### src/rtl/trans_packetizer_if.sv
// Stream bundle between the transmit-port source / DDS sink and the packetizer.
// Latency: none, wires only.
// Backpressure: input side has none; output side uses valid/ready.
interface trans_packetizer_if;
  logic        in_valid;
  logic        in_sof;
  logic [7:0]  in_data0;
  logic [7:0]  in_data1;
  logic [7:0]  in_data2;
  logic [7:0]  in_data3;
  logic        out_valid;
  logic        out_ready;
  logic [31:0] out_data;
  logic        out_sop;
  logic        out_eop;
  logic        overflow;
  logic        clear_ovf;
  logic [15:0] pkt_count;

  // Environment side: drives input words, ready and overflow clear.
  modport master (
    output in_valid, in_sof, in_data0, in_data1, in_data2, in_data3,
    output out_ready, clear_ovf,
    input  out_valid, out_data, out_sop, out_eop, overflow, pkt_count
  );

  // Packetizer side.
  modport slave (
    input  in_valid, in_sof, in_data0, in_data1, in_data2, in_data3,
    input  out_ready, clear_ovf,
    output out_valid, out_data, out_sop, out_eop, overflow, pkt_count
  );
endinterface

### src/rtl/trans_packetizer.sv
// Buffers 4-lane transmit words and emits PRE0/PRE1/HDR/payload/CRC packets.
// Latency: out_valid rises one cycle after the FIFO count reaches PAYLOAD_WORDS.
// Backpressure: out_ready stalls the packet with outputs held; input is never stalled, excess words are dropped.
module trans_packetizer #(
  parameter int         PAYLOAD_WORDS = 16,
  parameter int         FIFO_DEPTH    = 64,
  parameter logic [7:0] PRE0_BYTE     = 8'hA5,
  parameter logic [7:0] PRE1_BYTE     = 8'h5A
) (
  input logic               clk,
  input logic               rstn,
  trans_packetizer_if.slave bus
);

  localparam int              AW       = $clog2(FIFO_DEPTH);
  localparam int              CW       = AW + 1;
  localparam logic [CW-1:0]   DEPTH_C  = CW'(FIFO_DEPTH);
  localparam logic [CW-1:0]   PW_C     = CW'(PAYLOAD_WORDS);
  localparam logic [7:0]      PW_BYTE  = 8'(PAYLOAD_WORDS);
  localparam logic [7:0]      PAY_LAST = 8'(PAYLOAD_WORDS - 1);

  typedef enum logic [2:0] {
    S_IDLE,
    S_PRE0,
    S_PRE1,
    S_HDR,
    S_PAY,
    S_CRC
  } state_t;

  // One CRC-8 step over a whole byte: poly 0x07, MSB first, no reflection.
  function automatic logic [7:0] crc8_upd(input logic [7:0] crc, input logic [7:0] b);
    logic [7:0] c;
    c = crc ^ b;
    for (int k = 0; k < 8; k++) begin
      c = c[7] ? ((c << 1) ^ 8'h07) : (c << 1);
    end
    return c;
  endfunction

  state_t            state;
  state_t            state_nxt;

  logic [32:0]       mem [FIFO_DEPTH];
  logic [AW-1:0]     wr_ptr;
  logic [AW-1:0]     rd_ptr;
  logic [CW-1:0]     count;
  logic [32:0]       head;
  logic              push;
  logic              pop;

  logic [7:0]        seq_q;
  logic [3:0][7:0]   crc_q;
  logic [7:0]        pay_cnt;
  logic [15:0]       pkt_cnt_q;
  logic              ovf_q;

  logic              out_valid_w;
  logic [31:0]       out_data_w;
  logic              out_sop_w;
  logic              out_eop_w;
  logic              xfer;

  // The head word is read combinationally so the FIFO falls through.
  assign head = mem[rd_ptr];
  assign xfer = out_valid_w & bus.out_ready;
  assign pop  = xfer && (state == S_PAY);
  // A full FIFO still takes a word when the head leaves in the same cycle.
  assign push = bus.in_valid && ((count < DEPTH_C) || pop);

  // FIFO pointers and occupancy count.
  always_ff @(posedge clk or negedge rstn) begin
    if (!rstn) begin
      wr_ptr <= '0;
      rd_ptr <= '0;
      count  <= '0;
    end else begin
      if (push) wr_ptr <= wr_ptr + 1'b1;
      if (pop)  rd_ptr <= rd_ptr + 1'b1;
      case ({push, pop})
        2'b10:   count <= count + 1'b1;
        2'b01:   count <= count - 1'b1;
        default: count <= count;
      endcase
    end
  end

  // FIFO storage, {sof, lane3, lane2, lane1, lane0}; contents need no reset.
  always_ff @(posedge clk) begin
    if (push) mem[wr_ptr] <= {bus.in_sof, bus.in_data3, bus.in_data2, bus.in_data1, bus.in_data0};
  end

  // Sticky overflow; a drop in the same cycle as a clear keeps it set.
  always_ff @(posedge clk or negedge rstn) begin
    if (!rstn) begin
      ovf_q <= 1'b0;
    end else if (bus.in_valid && !push) begin
      ovf_q <= 1'b1;
    end else if (bus.clear_ovf) begin
      ovf_q <= 1'b0;
    end
  end

  // Packet state register.
  always_ff @(posedge clk or negedge rstn) begin
    if (!rstn) state <= S_IDLE;
    else       state <= state_nxt;
  end

  // Next state and output word; everything advances only on a transfer.
  always_comb begin
    state_nxt   = state;
    out_valid_w = 1'b0;
    out_data_w  = '0;
    out_sop_w   = 1'b0;
    out_eop_w   = 1'b0;
    unique case (state)
      S_IDLE: begin
        if (count >= PW_C) state_nxt = S_PRE0;
      end
      S_PRE0: begin
        out_valid_w = 1'b1;
        out_data_w  = {4{PRE0_BYTE}};
        out_sop_w   = 1'b1;
        if (bus.out_ready) state_nxt = S_PRE1;
      end
      S_PRE1: begin
        out_valid_w = 1'b1;
        out_data_w  = {4{PRE1_BYTE}};
        if (bus.out_ready) state_nxt = S_HDR;
      end
      S_HDR: begin
        out_valid_w = 1'b1;
        out_data_w  = {8'h00, PW_BYTE, seq_q, 7'd0, head[32]};
        if (bus.out_ready) state_nxt = S_PAY;
      end
      S_PAY: begin
        out_valid_w = 1'b1;
        out_data_w  = head[31:0];
        if (bus.out_ready && (pay_cnt == PAY_LAST)) state_nxt = S_CRC;
      end
      S_CRC: begin
        out_valid_w = 1'b1;
        out_data_w  = {crc_q[3], crc_q[2], crc_q[1], crc_q[0]};
        out_eop_w   = 1'b1;
        if (bus.out_ready) state_nxt = S_IDLE;
      end
      default: state_nxt = S_IDLE;
    endcase
  end

  // Sequence number, lane CRCs, payload index and sent-packet counter.
  always_ff @(posedge clk or negedge rstn) begin
    if (!rstn) begin
      seq_q     <= '0;
      crc_q     <= '0;
      pay_cnt   <= '0;
      pkt_cnt_q <= '0;
    end else if (xfer) begin
      case (state)
        S_HDR: begin
          crc_q   <= '0;
          pay_cnt <= '0;
        end
        S_PAY: begin
          for (int i = 0; i < 4; i++) begin
            crc_q[i] <= crc8_upd(crc_q[i], head[8*i +: 8]);
          end
          pay_cnt <= pay_cnt + 1'b1;
        end
        S_CRC: begin
          seq_q     <= seq_q + 8'd1;
          pkt_cnt_q <= pkt_cnt_q + 16'd1;
        end
        default: ;
      endcase
    end
  end

  assign bus.out_valid = out_valid_w;
  assign bus.out_data  = out_data_w;
  assign bus.out_sop   = out_sop_w;
  assign bus.out_eop   = out_eop_w;
  assign bus.overflow  = ovf_q;
  assign bus.pkt_count = pkt_cnt_q;

endmodule

### src/flat_wrapper.sv
// flat-port wrapper written by rule: the top's interface ports become plain ports
module trans_packetizer_flat 
#(
  parameter int         PAYLOAD_WORDS = 16,
  parameter int         FIFO_DEPTH    = 64,
  parameter logic [7:0] PRE0_BYTE     = 8'hA5,
  parameter logic [7:0] PRE1_BYTE     = 8'h5A
)
  (clk, rstn, bus_in_valid, bus_in_sof, bus_in_data0, bus_in_data1, bus_in_data2, bus_in_data3, bus_out_ready, bus_clear_ovf, bus_out_valid, bus_out_data, bus_out_sop, bus_out_eop, bus_overflow, bus_pkt_count);
  trans_packetizer_if bus_i ();
  input logic clk;
  input logic rstn;
  input wire logic [$bits(bus_i.in_valid)-1:0] bus_in_valid;
  input wire logic [$bits(bus_i.in_sof)-1:0] bus_in_sof;
  input wire logic [$bits(bus_i.in_data0)-1:0] bus_in_data0;
  input wire logic [$bits(bus_i.in_data1)-1:0] bus_in_data1;
  input wire logic [$bits(bus_i.in_data2)-1:0] bus_in_data2;
  input wire logic [$bits(bus_i.in_data3)-1:0] bus_in_data3;
  input wire logic [$bits(bus_i.out_ready)-1:0] bus_out_ready;
  input wire logic [$bits(bus_i.clear_ovf)-1:0] bus_clear_ovf;
  output wire logic [$bits(bus_i.out_valid)-1:0] bus_out_valid;
  output wire logic [$bits(bus_i.out_data)-1:0] bus_out_data;
  output wire logic [$bits(bus_i.out_sop)-1:0] bus_out_sop;
  output wire logic [$bits(bus_i.out_eop)-1:0] bus_out_eop;
  output wire logic [$bits(bus_i.overflow)-1:0] bus_overflow;
  output wire logic [$bits(bus_i.pkt_count)-1:0] bus_pkt_count;
  assign bus_i.in_valid = bus_in_valid;
  assign bus_i.in_sof = bus_in_sof;
  assign bus_i.in_data0 = bus_in_data0;
  assign bus_i.in_data1 = bus_in_data1;
  assign bus_i.in_data2 = bus_in_data2;
  assign bus_i.in_data3 = bus_in_data3;
  assign bus_i.out_ready = bus_out_ready;
  assign bus_i.clear_ovf = bus_clear_ovf;
  assign bus_out_valid = bus_i.out_valid;
  assign bus_out_data = bus_i.out_data;
  assign bus_out_sop = bus_i.out_sop;
  assign bus_out_eop = bus_i.out_eop;
  assign bus_overflow = bus_i.overflow;
  assign bus_pkt_count = bus_i.pkt_count;
  trans_packetizer #(.PAYLOAD_WORDS(PAYLOAD_WORDS), .FIFO_DEPTH(FIFO_DEPTH), .PRE0_BYTE(PRE0_BYTE), .PRE1_BYTE(PRE1_BYTE)) u_core (.clk(clk), .rstn(rstn), .bus(bus_i));
endmodule
### config.mk
export PLATFORM = ihp-sg13g2
export DESIGN_NAME = trans_packetizer_flat
export DESIGN_NICKNAME = d
export VERILOG_FILES = /design/src/rtl/trans_packetizer_if.sv /design/src/rtl/trans_packetizer.sv /design/src/flat_wrapper.sv
export SDC_FILE = /design/constraint.sdc
export NUM_CORES = 2
export LEC_CHECK = 0
export CAP_MARGIN = 20
export CORE_MARGIN = 25
export CORE_UTILIZATION = 50
export DETAILED_ROUTE_END_ITERATION = 6
export DONT_BUFFER_PORTS = 1
export PLACE_DENSITY = 0.78
export SLEW_MARGIN = 30
export SYNTH_ARGS = -nofsm -noshare
export SYNTH_HDL_FRONTEND = slang
export SYNTH_SLANG_ARGS = --single-unit
### constraint.sdc
create_clock -name clk -period 2.4 [get_ports clk]
set_input_delay 0.24 -clock clk [delete_from_list [all_inputs] [get_ports clk]]
set_output_delay 0.24 -clock clk [all_outputs]
set_load 0.01 [all_outputs]
==> results_dict.tcl <==
set metrics [dict create \
    fin_util 0.625 \
    fin_hold_ws_ps -29.5 \
    numCtsBuffers 356 \
    gr-usage-all-layers 0.117 \
    fillers 15953 \
    synth_area_per_cell_um2 28.0 \
    drv_fanout 5 \
    tritoncts "done" \
    grt_overflow_total 0 \
    worst_slack_ps -360 \
    ys_types 39 \
    gr-max-usage-layer "Metal2" \
    antenna_found_initial 8 \
    clk_latency_ps 470 \
    synth_area_leaders "dfrbpq_1, mux2_1, mux4_1, buf_1, buf_8" \
    path_class "reg2out" \
    p_leak_nw 10900 \
    drive_gt1_frac 0.129 \
    finalMaxSlewViolations 0 \
    grt_pass1_vias 66910 \
    startpoint_type "register" \
    synth.largest_area_cell "dfrbpq_1" \
    finClkSkew_ps 19.2 \
    p_total_mw 122 \
    cts_max_level 6 \
    antenna_left 0 \
    root_buffer "buf_16" \
    rsz0062_at_grt "true" \
    ys_warn_count 1 \
    routed_via_density 6.48 \
    max-cap-violations 0 \
    slowest_stage "a221oi_1" \
    ys_seq_area_frac 0.571 \
    synthCells 6743 \
    status "complete, but fails checks" \
    synth_top_area_frac 0.571 \
    via_count 65107 \
    area_growth_pct 24.4 \
    max_slew_margin 0.663 \
    crit_fanout 7 \
    nWellTaps 0 \
    violations "hold timing, fanout limit, setup timing" \
    hpwl_mm 289 \
    clock.fmax_ghz 0.362 \
    fin_crit_ps 2760 \
    die_w_um 664 \
    routabilityCongestion 0.499 \
    max_stage_delay_ps 250 \
    cp.required_ps 2160 \
    hp-class "in2reg" \
    first_pass_iters 5 \
    drt_iter0_drc 4180 \
    worst_pin_slew_ps 846 \
    die_area_um2 441000 \
    synth.cell_area_um2 189000 \
    wl_per_cell_um 43.0 \
    arrival_ps 2520 \
    p_per_area_nw_per_um2 522 \
    metal4_usage 0.00396 \
    final.period_utilization 1.15 \
    setup_viol 58 \
    wirelength_mm 433 \
    finalHoldViolCount 92 \
    core_um2 376000 \
    path_cells "buf_2 -> buf_8 -> buf_1 -> buf_8 -> buf_16 -> nor2_2 -> nand3_1 -> and4_1 -> a221oi_1 -> buf_4 -> o21ai_1 -> buf_1 -> nor2_2 -> a21oi_2 -> o21ai_1 -> buf_2" \
    die_y_um 664 \
    grt_pass1_wl_mm 591 \
    core.rowCount 162 \
    fin_nets 9918 \
    end_kind "output pin" \
    route.detailed.drc 0 \
    start_util 0.502 \
    synth_seq_cells 2199 \
    grt_max_degree 88 \
    grt_util_metal2 0.275 \
    clock_path_buffers 4 \
    placement.io_buffers 0 \
    io_pins 90 \
    clock-sinks 2199 \
    final_common_cell "dfrbpq_1" \
    final_cell_mix "dfrbpq_1, mux2_1, tiehi" \
    ir_worst_vdd_mv 22.6 \
    grtUsagemetal3 0.196 \
    clkTransAtPathRegs_ps 20 \
]
synthesized netlist by cell type (all sizes together):
cell,count
xnor2,89
tiehi,1
mux2,2190
nor4,18
or2,12
nor2,119
xor2,41
nand2,108
nand3b,5
dfrbpq,2199
a22oi,43
nand3,47
a21o,29
or3,4
inv,35
mux4,593
or4,1
and2,36
a221oi,21
nor2b,19
nand2b,46
buf,832
nand4,8
and4,3
nor3,46
o21ai,132
and3,3
a21oi,63
cell type report:
class | count | area, um^2 | area share
flip-flops and latches | 2199 | 108000 | 0.459
multi-input cells | 3676 | 71700 | 0.305
repair buffers | 1500 | 20800 | 0.0887
clock buffers | 401 | 18200 | 0.0775
tie cells | 2112 | 15300 | 0.0653
diodes | 130 | 708 | 0.00302
inverters | 35 | 214 | 0.000912
clock inverters | 1 | 5.44 | 0.0000232
worst paths after layout:
path | slack (ps) | to | cells past startpoint | start
worst max-delay path | -360 | bus_out_data[25] | 16 | u_core.rd_ptr[0]
worst min-delay path | -30 | u_core.mem[23][2] | 1 | bus_in_data0[2]
worst max register to register | -240 | u_core.crc_q[15] | 20 | u_core.rd_ptr[0]
worst min register to register | 290 | u_core.seq_q[2] | 1 | u_core.seq_q[2]
max in group asynchronous | 1030 | u_core.crc_q[14] | 5 | rstn
min in group asynchronous | 580 | u_core.crc_q[8] | 2 | rstn
metal layers:
layer   wire length, um  up-vias
Metal5              768        -
Metal3           198000     1788
Metal1                -    31415
Metal2           217000    31850
Metal4            16200       54
state kept, by name, summed over array words and instances, names as in the netlist:
name                  cells
u_core.crc_q             32
u_core.mem             2112
u_core.seq_q              8
u_core.wr_ptr             6
u_core.state              3
u_core.bus.pkt_count     16
u_core.count              7
u_core.pay_cnt            8
u_core.rd_ptr             6
u_core.bus.overflow       1
worst max-delay path: cells and delay by family, from the launching register on:
| family | cells | cell delay [ps] |
|---|---|---|
| and+or+nand+nor | 4 | 460 |
| DFF | 1 | 200 |
| AOI/OAI and AO/OA | 4 | 530 |
| buffers and inverters | 8 | 870 |
power breakdown:
group,internal (mW),total [mW],switching [mW]
registers,56.9,59.0,2.10
logic,17.8,27.3,9.50
clock network,24.3,36.0,11.7
stage by stage:
| step | setup TNS (ps) | std cells | instance area, um^2 | setup WS (ps) | hold slack (ps) |
|---|---|---|---|---|---|
| 2_1_floorplan | 0 | 8854 | 204000 | 286 | 260 |
| 3_3_place_gp | -3300 | 9026 | 207000 | -244 | 272 |
| 3_5_place_dp | -7780 | 9029 | 207000 | -412 | 280 |
| 4_1_cts | -12440 | 9585 | 230000 | -480 | 0.944 |
| 5_1_grt | -20600 | 9989 | 234000 | -594 | 9.33 |
| 6_report | -9810 | 10054 | 235000 | -360 | -29.5 |
kinds of logic (layout without fill, tap and decap cells):
family | count (synthesis) | count (layout) | share of synthesized area
multiplexers | 2783 | 2783 | 0.330
flip-flops | 2199 | 2199 | 0.571
buffers and inverters | 867 | 1937 | 0.0513
AND/OR/NAND/NOR | 475 | 475 | 0.0217
AO/OA/AOI/OAI | 288 | 288 | 0.0154
XOR/XNOR | 130 | 130 | 0.0100
other | 1 | 2242 | 0.0000385
what timing repair did:
item	in CTS	in global routing
endpoints found under the setup margin	62	63
hold buffers	74	7
setup buffers	109	105
hold endpoints to repair	1150	32
pin swaps	75	78
resized for setup	357	158
No activity file was read; power rests on OpenSTA's default activity.
